$ cat config.mk
export PLATFORM = ihp-sg13g2
export DESIGN_NAME = i2c_master_wr_flat
export DESIGN_NICKNAME = d
export VERILOG_FILES = /design/src/rtl/i2c_pkg.sv /design/src/rtl/i2c_master_wr_if.sv /design/src/rtl/i2c_tick_gen.sv /design/src/rtl/i2c_master_wr.sv /design/src/flat_wrapper.sv
export SDC_FILE = /design/constraint.sdc
export NUM_CORES = 1
export LEC_CHECK = 0
export BUFFER_PORTS_ARGS = -buffer_cell sg13g2_buf_1
export CAP_MARGIN = 20
export CORE_MARGIN = 20
export CORE_UTILIZATION = 52
export CTS_CLUSTER_SIZE = 6
export DETAILED_ROUTE_END_ITERATION = 8
export PLACE_DENSITY = 0.87
export SYNTH_ARGS = -nofsm -noshare
export SYNTH_HDL_FRONTEND = slang
export SYNTH_SLANG_ARGS = --single-unit
$ cat constraint.sdc
create_clock -name clk -period 1.6 [get_ports clk]
set_input_delay 0.32 -clock clk [delete_from_list [all_inputs] [get_ports clk]]
set_output_delay 0.32 -clock clk [all_outputs]
set_load 0.02 [all_outputs]
$ cat src/rtl/i2c_pkg.sv
// Shared I2C definitions: FSM states, decoder address, status bit map and pin drive table.
// Latency: n/a (types and a pure function).
// Backpressure: n/a.
package i2c_pkg;

    typedef enum logic [2:0] {
        IDLE,
        START,
        ADDR,
        ACK1,
        DATA,
        ACK2,
        STOP
    } state_t;

    localparam int unsigned I2C_ADDR    = 60;
    localparam int          STAT_BUSY   = 0;
    localparam int          STAT_ACKERR = 1;
    localparam int          STAT_DONE   = 2;

    // {scl, sda_oe} for a given phase and quarter; b is the bit being sent
    function automatic logic [1:0] phase_drive(state_t st, logic [1:0] q, logic b);
        logic [1:0] d;
        d = 2'b10;
        case (st)
            START:      d = (q == 2'd3) ? 2'b01 : {1'b1, q[1]};
            ADDR, DATA: d = {q[1], ~b};
            ACK1, ACK2: d = {q[1], 1'b0};
            STOP: begin
                case (q)
                    2'd0:    d = 2'b01;
                    2'd1:    d = 2'b11;
                    default: d = 2'b10;
                endcase
            end
            default:    d = 2'b10;
        endcase
        return d;
    endfunction

endpackage

$ cat src/rtl/i2c_master_wr_if.sv
// CPU-side store/status and I2C pin bundle for the write-only master.
// Latency: n/a (wires only).
// Backpressure: none; the CPU polls busy/done through rdata.
interface i2c_master_wr_if;
    logic        we;
    logic [31:0] wdata;
    logic        sda_in;
    logic        scl;
    logic        sda_oe;
    logic        busy;
    logic        ack_err;
    logic        done;
    logic [31:0] rdata;

    modport master (
        input  we, wdata, sda_in,
        output scl, sda_oe, busy, ack_err, done, rdata
    );

    modport slave (
        output we, wdata, sda_in,
        input  scl, sda_oe, busy, ack_err, done, rdata
    );
endinterface

$ cat src/rtl/i2c_tick_gen.sv
// Quarter-period divider: counts 0..CLK_DIV-1 while enabled, 1-clock tick on the last count.
// Latency: tick every CLK_DIV enabled clocks, first one CLK_DIV clocks after clear.
// Backpressure: none; clr forces the count back to zero.
module i2c_tick_gen #(
    parameter int CLK_DIV = 4
) (
    input  logic clk,
    input  logic rst,
    input  logic en,
    input  logic clr,
    output logic tick
);
    localparam int           W    = $clog2(CLK_DIV);
    localparam logic [W-1:0] LAST = W'(CLK_DIV - 1);

    logic [W-1:0] cnt;

    always_ff @(posedge clk) begin
        if (rst || clr) begin
            cnt <= '0;
        end else if (en) begin
            cnt <= (cnt == LAST) ? '0 : cnt + W'(1);
        end
    end

    assign tick = en && !clr && (cnt == LAST);
endmodule

$ cat src/rtl/i2c_master_wr.sv
// Write-only I2C master: one store -> START, addr+W, ACK, data byte, ACK, STOP.
// Latency: busy for 80*CLK_DIV clocks (44*CLK_DIV on address NACK) from the edge after we.
// Backpressure: stores arriving while busy are dropped; status readable every cycle.
module i2c_master_wr
    import i2c_pkg::*;
#(
    parameter int CLK_DIV = 4
) (
    input  logic           clk,
    input  logic           rst,
    i2c_master_wr_if.master bus
);
    state_t     state, ns;
    logic [1:0] q, nq;
    logic [2:0] bitcnt, nbit;
    logic [6:0] addr_r;
    logic [7:0] data_r;
    logic       nack_r;
    logic       tick;
    logic       scl_r, sda_oe_r, busy_r, ack_err_r, done_r;
    logic [7:0] nbyte;
    logic       nb;
    logic       accept;
    logic       ack_slot;
    logic       unused_wdata;

    assign unused_wdata = ^bus.wdata[31:15];

    i2c_tick_gen #(.CLK_DIV(CLK_DIV)) u_tick (
        .clk  (clk),
        .rst  (rst),
        .en   (state != IDLE),
        .clr  (state == IDLE),
        .tick (tick)
    );

    assign accept   = (state == IDLE) && bus.we;
    assign ack_slot = (state == ACK1) || (state == ACK2);

    always_comb begin
        ns   = state;
        nq   = q;
        nbit = bitcnt;
        if (accept) begin
            ns   = START;
            nq   = 2'd0;
            nbit = 3'd0;
        end else if (tick) begin
            nq = q + 2'd1;
            if (q == 2'd3) begin
                case (state)
                    START: begin ns = ADDR; nbit = 3'd0; end
                    ADDR: begin
                        if (bitcnt == 3'd7) begin ns = ACK1; nbit = 3'd0; end
                        else                nbit = bitcnt + 3'd1;
                    end
                    // nack_r was captured at the end of q2 of this slot
                    ACK1:  begin ns = nack_r ? STOP : DATA; nbit = 3'd0; end
                    DATA: begin
                        if (bitcnt == 3'd7) begin ns = ACK2; nbit = 3'd0; end
                        else                nbit = bitcnt + 3'd1;
                    end
                    ACK2:    ns = STOP;
                    default: ns = IDLE;
                endcase
            end
        end
        nbyte = (ns == ADDR) ? {addr_r, 1'b0} : data_r;
        nb    = nbyte[3'd7 - nbit];
    end

    always_ff @(posedge clk) begin
        if (rst) begin
            state     <= IDLE;
            q         <= 2'd0;
            bitcnt    <= 3'd0;
            addr_r    <= 7'd0;
            data_r    <= 8'd0;
            nack_r    <= 1'b0;
            scl_r     <= 1'b1;
            sda_oe_r  <= 1'b0;
            busy_r    <= 1'b0;
            ack_err_r <= 1'b0;
            done_r    <= 1'b0;
        end else begin
            state                <= ns;
            q                    <= nq;
            bitcnt               <= nbit;
            {scl_r, sda_oe_r}    <= phase_drive(ns, nq, nb);
            if (accept) begin
                addr_r    <= bus.wdata[14:8];
                data_r    <= bus.wdata[7:0];
                nack_r    <= 1'b0;
                busy_r    <= 1'b1;
                done_r    <= 1'b0;
                ack_err_r <= 1'b0;
            end
            if (tick && ack_slot && (q == 2'd2)) begin
                nack_r <= bus.sda_in;
                if (bus.sda_in) ack_err_r <= 1'b1;
            end
            if (tick && (state == STOP) && (q == 2'd3)) begin
                busy_r <= 1'b0;
                done_r <= 1'b1;
            end
        end
    end

    assign bus.scl     = scl_r;
    assign bus.sda_oe  = sda_oe_r;
    assign bus.busy    = busy_r;
    assign bus.ack_err = ack_err_r;
    assign bus.done    = done_r;

    always_comb begin
        bus.rdata              = 32'd0;
        bus.rdata[STAT_BUSY]   = busy_r;
        bus.rdata[STAT_ACKERR] = ack_err_r;
        bus.rdata[STAT_DONE]   = done_r;
    end
endmodule

$ cat src/flat_wrapper.sv
// flat-port wrapper written by rule: the top's interface ports become plain ports
module i2c_master_wr_flat import i2c_pkg::*;
#(
    parameter int CLK_DIV = 4
)
  (clk, rst, bus_we, bus_wdata, bus_sda_in, bus_scl, bus_sda_oe, bus_busy, bus_ack_err, bus_done, bus_rdata);
  i2c_master_wr_if bus_i ();
  input  logic clk;
  input  logic rst;
  input wire logic [$bits(bus_i.we)-1:0] bus_we;
  input wire logic [$bits(bus_i.wdata)-1:0] bus_wdata;
  input wire logic [$bits(bus_i.sda_in)-1:0] bus_sda_in;
  output wire logic [$bits(bus_i.scl)-1:0] bus_scl;
  output wire logic [$bits(bus_i.sda_oe)-1:0] bus_sda_oe;
  output wire logic [$bits(bus_i.busy)-1:0] bus_busy;
  output wire logic [$bits(bus_i.ack_err)-1:0] bus_ack_err;
  output wire logic [$bits(bus_i.done)-1:0] bus_done;
  output wire logic [$bits(bus_i.rdata)-1:0] bus_rdata;
  assign bus_i.we = bus_we;
  assign bus_i.wdata = bus_wdata;
  assign bus_i.sda_in = bus_sda_in;
  assign bus_scl = bus_i.scl;
  assign bus_sda_oe = bus_i.sda_oe;
  assign bus_busy = bus_i.busy;
  assign bus_ack_err = bus_i.ack_err;
  assign bus_done = bus_i.done;
  assign bus_rdata = bus_i.rdata;
  i2c_master_wr #(.CLK_DIV(CLK_DIV)) u_core (.clk(clk), .rst(rst), .bus(bus_i));
endmodule
==> results of run 1 <==
-- how the worst max path moves through the flow --
stage / startpoint / to / slack, ns / cells after the start
2_1_floorplan: u_core.q[0] / u_core.bus.sda_oe / 0.20 / 8
3_3_place_gp: u_core.u_tick.cnt[1] / u_core.bus.sda_oe / 0.09 / 7
3_5_place_dp: u_core.u_tick.cnt[1] / u_core.bus.sda_oe / 0.07 / 8
4_1_cts: u_core.u_tick.cnt[1] / u_core.bus.sda_oe / 0.05 / 8
5_1_grt: u_core.u_tick.cnt[1] / u_core.bus.sda_oe / -0.005 / 9
6_report: u_core.u_tick.cnt[1] / u_core.bus.sda_oe / 0.11 / 8
-- metal layers --
metal / GRT usage [%] / wire (µm) / up-vias
Metal5: 0 / 0 / -
Metal3: 8.966 / 2765 / 30
Metal1: - / - / 963
Metal4: 0 / 123 / 0
Metal2: 16.54 / 3744 / 772
-- layout by cell type, fill, tap and decap left out, types with 10 or more instances in the layout --
cell / instances
buf_1: 58
nand2_1: 35
dfrbpq_1: 31
tiehi: 31
a21oi_1: 29
tielo: 29
nor2b_1: 11
nor3_1: 11
nand3_1: 11
nor2_1: 10
buf_4: 10
-- cell families (layout without fill, tap and decap cells) --
logic type	Yosys count	count (layout)
compound gates	45	45
xor+xnor	3	3
buf+inv	54	80
flops	31	31
mux	10	10
other cells	2	60
simple gates	107	107
-- flip-flops by register name (all words and copies together) (netlist names) --
name and cells:
u_core.bus.sda_oe 1, u_core.addr_r 7, u_core.nack_r 1, u_core.bus.busy 1, u_core.bitcnt 3, u_core.bus.scl 1, u_core.data_r 8, u_core.u_tick.cnt 2
u_core.q 2, u_core.bus.done 1, u_core.state 3, u_core.bus.ack_err 1
-- worst register-to-register path: cells and delay by family, from the launching register on --
family,cells,stage delay (ns)
buffers and inverters,1,0.11
multiplexers,1,0.14
AO/OA/AOI/OAI,1,0.18
AND/OR/NAND/NOR,5,0.74
flip-flops,1,0.22
-- repair_timing --
item	CTS	global route
hold buffers	0	0
setup endpoints to repair	0	2
setup buffers	0	7
gates resized for setup	0	3
-- final cells by class --
| class | instances | area (µm²) | area share [%] |
|---|---|---|---|
| clock buffers | 9 | 130.6 | 3.051 |
| multi-input cells | 165 | 1667 | 38.94 |
| tie cells | 60 | 435.5 | 10.17 |
| inverters | 7 | 38.10 | 0.8898 |
| repair buffers | 63 | 486.3 | 11.36 |
| clock inverters | 1 | 5.443 | 0.1271 |
| flip-flops and latches | 31 | 1519 | 35.47 |
-- power by group --
part | switching (µW) | internal, µW
sequential | 11.0 | 1080
combinational | 99.0 | 46.8
clock | 174 | 207
-- stage by stage --
step	setup TNS [ns]	util, %	worst slack, ns	power, µW	instances
2_1_floorplan	0	-	0.2030	1221	310
3_3_place_gp	0	61.88	0.08786	1241	319
3_5_place_dp	0	61.88	0.06996	1245	319
4_1_cts	0	63.94	0.05094	1625	329
5_1_grt	-0.005258	64.96	-0.005258	1676	336
6_report	0	64.96	0.1077	1620	336
==> results.toml, run 1 <==
[synthesis]
yosys_register_bits = 31
ys_top_cells_by_area = "dfrbpq_1 42%, a21oi_1 7.5%, buf_1 7.4%"
synth_warnings = 1
syn_area_um2 = 3612
synth_commonest_cells = "37 x buf_1, 35 x nand2_1, 31 x dfrbpq_1"
synthSimpleGateAreaFrac_pct = 26.52
syn_inst = 252
synth.distinct_cells = 34
synthFlopType = "dfrbpq_1"
yosysSeqAreaShare_pct = 42.04
synth_most_common_cell = "buf_1"
synth_top_area_share_pct = 42.04
synth_mux_area_share_pct = 6.178
synth_compound_area_share_pct = 12.05
avgSynthCellArea_um2 = 14.34
synth_top_area_cell = "dfrbpq_1"
synth_xor_area_share_pct = 1.205
synth_comb_area_leader = "simple AND/OR/NAND/NOR gates"

[finish]
drive_gt1_share_pct = 6.845
area_delta_synth_final_pct = 18.53
finalInstanceArea_um2 = 4282
nets = 373
diodes = 0
fill_cells = 351

[sta]
fin_crit_sh_pct = 93.27
skew_ns = 0.004707
holdWs_ns = 0.2609
slew_headroom_pct = 91.50
period_minus_slack_ns = 1.492
slew_viol_final = 0
setup_viol = 0
drv_fanout = 0
worst_pin_slew_ns = 0.2132
max_freq_ghz = 0.6701
finalHoldViolations = 0

[critical_path]
cpMaxStageDelayCell = "and4_2"
worstSetupPathType = "flip-flop to flip-flop"
reg2reg_to = "u_core.bus.sda_oe"
reg2reg_slack_ns = 0.11
start_kind = "flip-flop"
r2r_start = "u_core.u_tick.cnt[1]"
path_cells = "and4_2, nand4_1, a221oi_1, or3_1, buf_1, mux4_1, nor3_1, or3_1"
slowest_delay_ns = 0.25
required_ns = 1.70
cp.arrival_ns = 1.59
critPathBufInv = 1
cp_common_cell = "or3_1"
critPathMaxFanout = 6
r2r_cells = 8
critPathTopFamily = "simple AND/OR/NAND/NOR gates"
cp-end-kind = "flip-flop"

[power_and_ir_drop]
peakVddDrop_uv = 2563
cellPowerDensity_nw_per_um2 = 378.4
p_leak_uw = 0.1605

[cts]
cts_sinks = 31
cts-root-buf = "buf_4"
numCtsBuffers = 9
clkSlewWorstSetupHoldPaths_ns = 0.04
clkLatencyLatePin_ns = 0.22
cts_tree = "built"
clock_path_buffers = 2
htreeDepth = 3

[routing]
routed_wl_um = 6633
ant_nets = 0
drcViolationCount = 0
detail_route.wl_per_cell_um = 19.74
first_iter_violations = 102
dr.pass1.iters = 4
vias = 1765
vias_per_cell = 5.253

[global_route]
antenna_found_initial = 0
overflow = 0
grt_usage_pct = 6.136
first_global_vias = 1721
grt_pass1_wl_um = 10430
grt_max_degree = 9

[die]
core_area_um2 = 6592
ios = 73
rows = 21
die_h_um = 123.4
initial_utilization_pct = 54.80
die_area_um2 = 15220
nWellTaps = 0
dieWidth_um = 123.4

[placement]
portBuffers = 26
hpwl_um = 5400
placed_area_um2 = 4079
gp_congestion = 0.5119

[worst_hold_path]
holdPathStages = 3
hp-class = "primary input to flip-flop"
min_from = "bus_wdata[12]"
whs_endpoint = "u_core.addr_r[4]"

[status]
outcome = "completed"

[job]
maxCapViolCount = 0
Note: power is estimated with default switching activity, not from simulation.
==> run 2, diff against run 1 <==
- MAX_ROUTING_LAYER: default -> Metal4
==> results.toml, run 2 (same netlist as run 1, synthesis figures left out) <==
[placement]
pre_cts_ws_ns = 0.06996
portBuffers = 26
gp_congestion = 0.6283
hpwl_um = 5400

[worst_hold_path]
holdPathStages = 3
hp-class = "primary input to flip-flop"
whs_endpoint = "u_core.addr_r[4]"
min_from = "bus_wdata[12]"

[power_and_ir_drop]
cellPowerDensity_nw_per_um2 = 377.2
p_leak_uw = 0.1601
peakVddDrop_uv = 3190

[status]
outcome = "completed"

[die]
core_area_um2 = 6592
nWellTaps = 0
die_h_um = 123.4
initial_utilization_pct = 54.80
dieWidth_um = 123.4
rows = 21
ios = 73
die_area_um2 = 15220

[critical_path]
critPathMaxFanout = 6
r2r_start = "u_core.u_tick.cnt[1]"
r2r_cells = 7
cp-end-kind = "flip-flop"
reg2reg_slack_ns = 0.1
worstSetupPathType = "flip-flop to flip-flop"
start_kind = "flip-flop"
slowest_delay_ns = 0.24
reg2reg_to = "u_core.bus.sda_oe"
cp_common_cell = "or3_1"
required_ns = 1.70
cpMaxStageDelayCell = "and4_2"
cp.arrival_ns = 1.60
path_cells = "and4_2, nand4_1, a221oi_1, or3_1, mux4_1, nor3_1, or3_1"

[finish]
regArea_um2 = 1519
diodes = 0
biggestRegsByFlops = "u_core.data_r (8), u_core.addr_r (7)"
final_common_cell = "buf_1"
fill_cells = 348
drive_gt1_share_pct = 7.122
area_delta_synth_final_pct = 18.94
layout_common_cells = "58 x buf_1, 35 x nand2_1, 31 x dfrbpq_1, 31 x tiehi"
utilization_pct = 65.18
largest_register_ffs = 8
multi_input_area_um2 = 1667
nets = 374
top_register = "u_core.data_r"

[cts]
numCtsBuffers = 9
clock_path_buffers = 2
cts-root-buf = "buf_4"
cts_tree = "built"
clkLatencyLatePin_ns = 0.22
cts_sinks = 31
clkSlewWorstSetupHoldPaths_ns = 0.04
htreeDepth = 3

[global_route]
overflow = 0
first_global_vias = 1733
antenna_found_initial = 0
grt_usage_pct = 8.559
grt_pass1_wl_um = 10450
grt_max_degree = 9

[sta]
layout_setup_ws_ns = 0.09838
slew_viol_final = 0
drv_fanout = 0
finalHoldViolations = 0
worst_pin_slew_ns = 0.2255
max_freq_ghz = 0.6659
skew_ns = 0.005095
fin_crit_sh_pct = 93.85
slew_headroom_pct = 91.01
period_minus_slack_ns = 1.502
setup_viol = 0

[routing]
dr.pass1.iters = 4
detail_route.wl_per_cell_um = 19.74
drt-metal2-wl_um = 3638
vias = 1787
wl_metal3_um = 2788
first_iter_violations = 104
vias_per_cell = 5.303
drcViolationCount = 0
routed_wl_um = 6653
dr_wl_metal4_um = 226
ant_nets = 0

[job]
maxCapViolCount = 0
run 2: repair_timing:
item,in CTS,in global routing
hold buffers,0,0
gates resized for setup,0,3
setup endpoints to repair,0,2
setup buffers,0,8
run 2: layout make-up:
| class | instances | share of cell area, % |
|---|---|---|
| multi-input cells | 165 | 38.81 |
| clock inverters | 1 | 0.1267 |
| flip-flops and latches | 31 | 35.35 |
| repair buffers | 64 | 11.66 |
| inverters | 7 | 0.8868 |
| clock buffers | 9 | 3.041 |
| tie cells | 60 | 10.14 |
run 2: worst max-delay path, delay by kind of cell, from the launching register on:
family / cells / cell delay [ns]
and+or+nand+nor: 5 / 0.73
AOI/OAI and AO/OA: 1 / 0.19
muxes: 1 / 0.24
DFF: 1 / 0.22
run 2: through the flow:
| stage | area (µm²) | TNS [ns] | power, µW | instances | hold slack, ns |
|---|---|---|---|---|---|
| after detailed placement | 4079 | 0 | 1245 | 319 | 0.2934 |
| after CTS | 4215 | 0 | 1625 | 329 | 0.2526 |
| after global placement | 4079 | 0 | 1241 | 319 | 0.2874 |
| final | 4297 | 0 | 1621 | 337 | 0.2627 |
| after floorplan | 4033 | 0 | 1221 | 310 | 0.2755 |
| after global routing | 4297 | -0.001074 | 1676 | 337 | 0.2471 |
run 2: layer usage:
metal,vias to the layer above,GRT usage [%],part of all wire (%)
Metal3,45,8.943,42
Metal5,-,-,0
Metal4,0,0,3.4
Metal2,777,16.61,55
Metal1,965,-,-
run 2: worst max-delay path by stage:
stage	cells after the start	start	endpoint
5_1_grt	9	u_core.u_tick.cnt[1]	u_core.bus.sda_oe
6_report	7	u_core.u_tick.cnt[1]	u_core.bus.sda_oe
2_1_floorplan	8	u_core.q[0]	u_core.bus.sda_oe
3_3_place_gp	7	u_core.u_tick.cnt[1]	u_core.bus.sda_oe
4_1_cts	8	u_core.u_tick.cnt[1]	u_core.bus.sda_oe
3_5_place_dp	8	u_core.u_tick.cnt[1]	u_core.bus.sda_oe
run 2: power by group:
group	internal, µW	switching [µW]	total, µW
sequential	1080	11.1	1090
combinational	46.8	99.0	146
clock	207	174	381
==> run 3, diff against run 2 <==
- ABC_AREA: default -> 1
- CORE_UTILIZATION: 52 -> 50
- PLACE_DENSITY: 0.87 -> 0.86
==> results.toml, run 3 <==
[placement]
gp_congestion = 0.6730
portBuffers = 26
hpwl_um = 5053

[finish]
utilization_pct = 64.16
area_delta_synth_final_pct = 22.68
biggestRegsByFlops = "u_core.data_r (8), u_core.addr_r (7)"
drive_gt1_share_pct = 12.68
nets = 392
diodes = 0
largest_register_ffs = 8
top_register = "u_core.data_r"
layout_common_cells = "63 x buf_1, 33 x nand2_1, 31 x tiehi"
final_common_cell = "buf_1"

[sta]
grt_setup_unrepaired = "true"
period_minus_slack_ns = 1.565
holdWs_ns = 0.2610
slew_viol_final = 0
worst_pin_slew_ns = 0.2740
drv_fanout = 0
finalHoldViolations = 0
skew_ns = 0.005538
max_freq_ghz = 0.6388
setup_viol = 0
fin_crit_sh_pct = 97.84
slew_headroom_pct = 89.07

[die]
rows = 21
die_area_um2 = 15020
ios = 73
die_h_um = 122.6
initial_utilization_pct = 52.30
core_area_um2 = 6516
dieWidth_um = 122.6
nWellTaps = 0

[synthesis]
avgSynthCellArea_um2 = 13.11
synth_top_area_cell = "dfrbpq_1"
synth_top_area_share_pct = 44.57
synthFlopType = "dfrbpq_1"
syn_inst = 260
synth.distinct_cells = 27
syn_area_um2 = 3407
yosysSeqAreaShare_pct = 44.57
ys_top_cells_by_area = "dfrbpq_1 45%, buf_1 7.9%, nand2_1 7.5%"
synth_warnings = 1
synth_commonest_cells = "37 x buf_1, 35 x nand2_1, 31 x dfrbpq_1"
synth_most_common_cell = "buf_1"
yosys_register_bits = 31

[power_and_ir_drop]
p_clk_share_pct = 23.3
peakVddDrop_uv = 4362
seqPwrFrac_pct = 67.2
p_int_uw = 1345
switchingPower_uw = 298.9
p_sw_share_pct = 18.18
cellPowerDensity_nw_per_um2 = 393.2
power_frac_comb_pct = 9.4
p_leak_uw = 0.1591

[routing]
detail_route.wl_per_cell_um = 18.54
ant_nets = 0
dr_wl_metal4_um = 336
routed_wl_um = 6581
vias = 1759
drt-metal2-wl_um = 3439
drcViolationCount = 0
vias_per_cell = 4.955
first_iter_violations = 77
wl_metal3_um = 2805
dr.pass1.iters = 4

[global_route]
antenna_found_initial = 0
first_global_vias = 1641
grt_max_degree = 9
grt_pass1_wl_um = 9842
grt_usage_pct = 8.146
overflow = 0

[worst_hold_path]
holdPathStages = 3
hp-class = "primary input to flip-flop"

[critical_path]
cp-end-kind = "flip-flop"
slowest_delay_ns = 0.23
r2r_cells = 15
cp_common_cell = "nand2_2"
cpMaxStageDelayCell = "dfrbpq_2"
worstSetupPathType = "flip-flop to flip-flop"
cp.arrival_ns = 1.66
required_ns = 1.70
critPathMaxFanout = 8
start_kind = "flip-flop"
path_cells = "inv_8, nand2_2, nand3_1, nor2b_2, nand2b_2, a21oi_2, nand2_2, nor2_2, nand2b_1, nand3_1, nand2_1, nand2_2, nand2_2, nand2_2, a21oi_2"

[cts]
ctsHoldBuffers = 0
numCtsBuffers = 9
clock_path_buffers = 2
cts_sinks = 31
clkSlewWorstSetupHoldPaths_ns = 0.04
cts_tree = "built"
htreeDepth = 3
clkLatencyLatePin_ns = 0.22
cts-root-buf = "buf_4"

[status]
outcome = "completed"

[job]
maxCapViolCount = 0
-- run 3: cell count changes after synthesis, moves of 8 or more --
| cell | change |
|---|---|
| nor2_1 | +11 |
| inv_1 | +22 |
| nand3_1 | +10 |
| nor2b_1 | -9 |
| o21ai_1 | +8 |
| nand2_2 | +11 |
-- run 3: cell type report --
type	count	area [µm²]
repair buffers	65	475.4
tie cells	60	435.5
multi-input cells	156	1406
fillers	368	2335
clock buffers	9	130.6
clock inverters	1	5.443
inverters	33	199.6
flip-flops and latches	31	1528
-- run 3: path summary, 6_finish.rpt --
path,start,end,slack [ns]
worst max-delay path,u_core.state[2],u_core.bus.sda_oe,0.03
worst min-delay path,bus_wdata[2],u_core.data_r[2],0.26
worst min register to register,u_core.data_r[7],u_core.data_r[7],0.30
worst max register to register,u_core.state[2],u_core.bus.sda_oe,0.03
-- run 3: routing by layer --
layer	part of all wire (%)	up-vias	GRT usage (%)
Metal5	0	-	-
Metal4	5.1	0	0
Metal3	43	56	9.032
Metal2	52	752	15.11
Metal1	-	951	-
-- run 3: kinds of logic after synthesis --
| family | after synthesis | synth area share [%] |
|---|---|---|
| flops | 31 | 44.57 |
| buf+inv | 71 | 14.38 |
| other cells | 2 | 0.4260 |
| compound gates | 44 | 12.03 |
| simple gates | 111 | 28.06 |
| mux | 1 | 0.5325 |
-- run 3: worst max-delay path: cells and delay by family (launching register included) --
family,cells,cell delay (ns)
and+or+nand+nor,12,1.02
DFF,1,0.23
AOI/OAI and AO/OA,2,0.15
buffers and inverters,1,0.04
-- run 3: repair_timing --
action                                  in CTS  in global routing
endpoints found under the setup margin       0                  2
gates resized for setup                      0                 13
hold endpoints to repair                     0                  0
setup buffers                                0                 18
-- run 3: stage by stage --
stage / instances / setup slack [ns] / instance area (µm²) / setup TNS (ns) / total power [µW]
4_1_cts: 337 / 0.0002328 / 4013 / 0 / 1640
3_5_place_dp: 327 / 0.01854 / 3877 / 0 / 1258
2_1_floorplan: 318 / 0.2093 / 3828 / 0 / 1236
5_1_grt: 355 / -0.1126 / 4180 / -0.1126 / 1709
3_3_place_gp: 327 / 0.06598 / 3877 / 0 / 1254
6_report: 355 / 0.03451 / 4180 / 0 / 1644
-- run 3: power groups by stage --
| stage | clock (µW) | combinational, µW | sequential (µW) |
|---|---|---|---|
| floorplan | 0 | 122 | 1110 |
| global placement | 0 | 141 | 1110 |
| detailed placement | 0 | 144 | 1110 |
| CTS | 392 | 145 | 1100 |
| global route | 427 | 177 | 1110 |
| finish | 384 | 155 | 1110 |
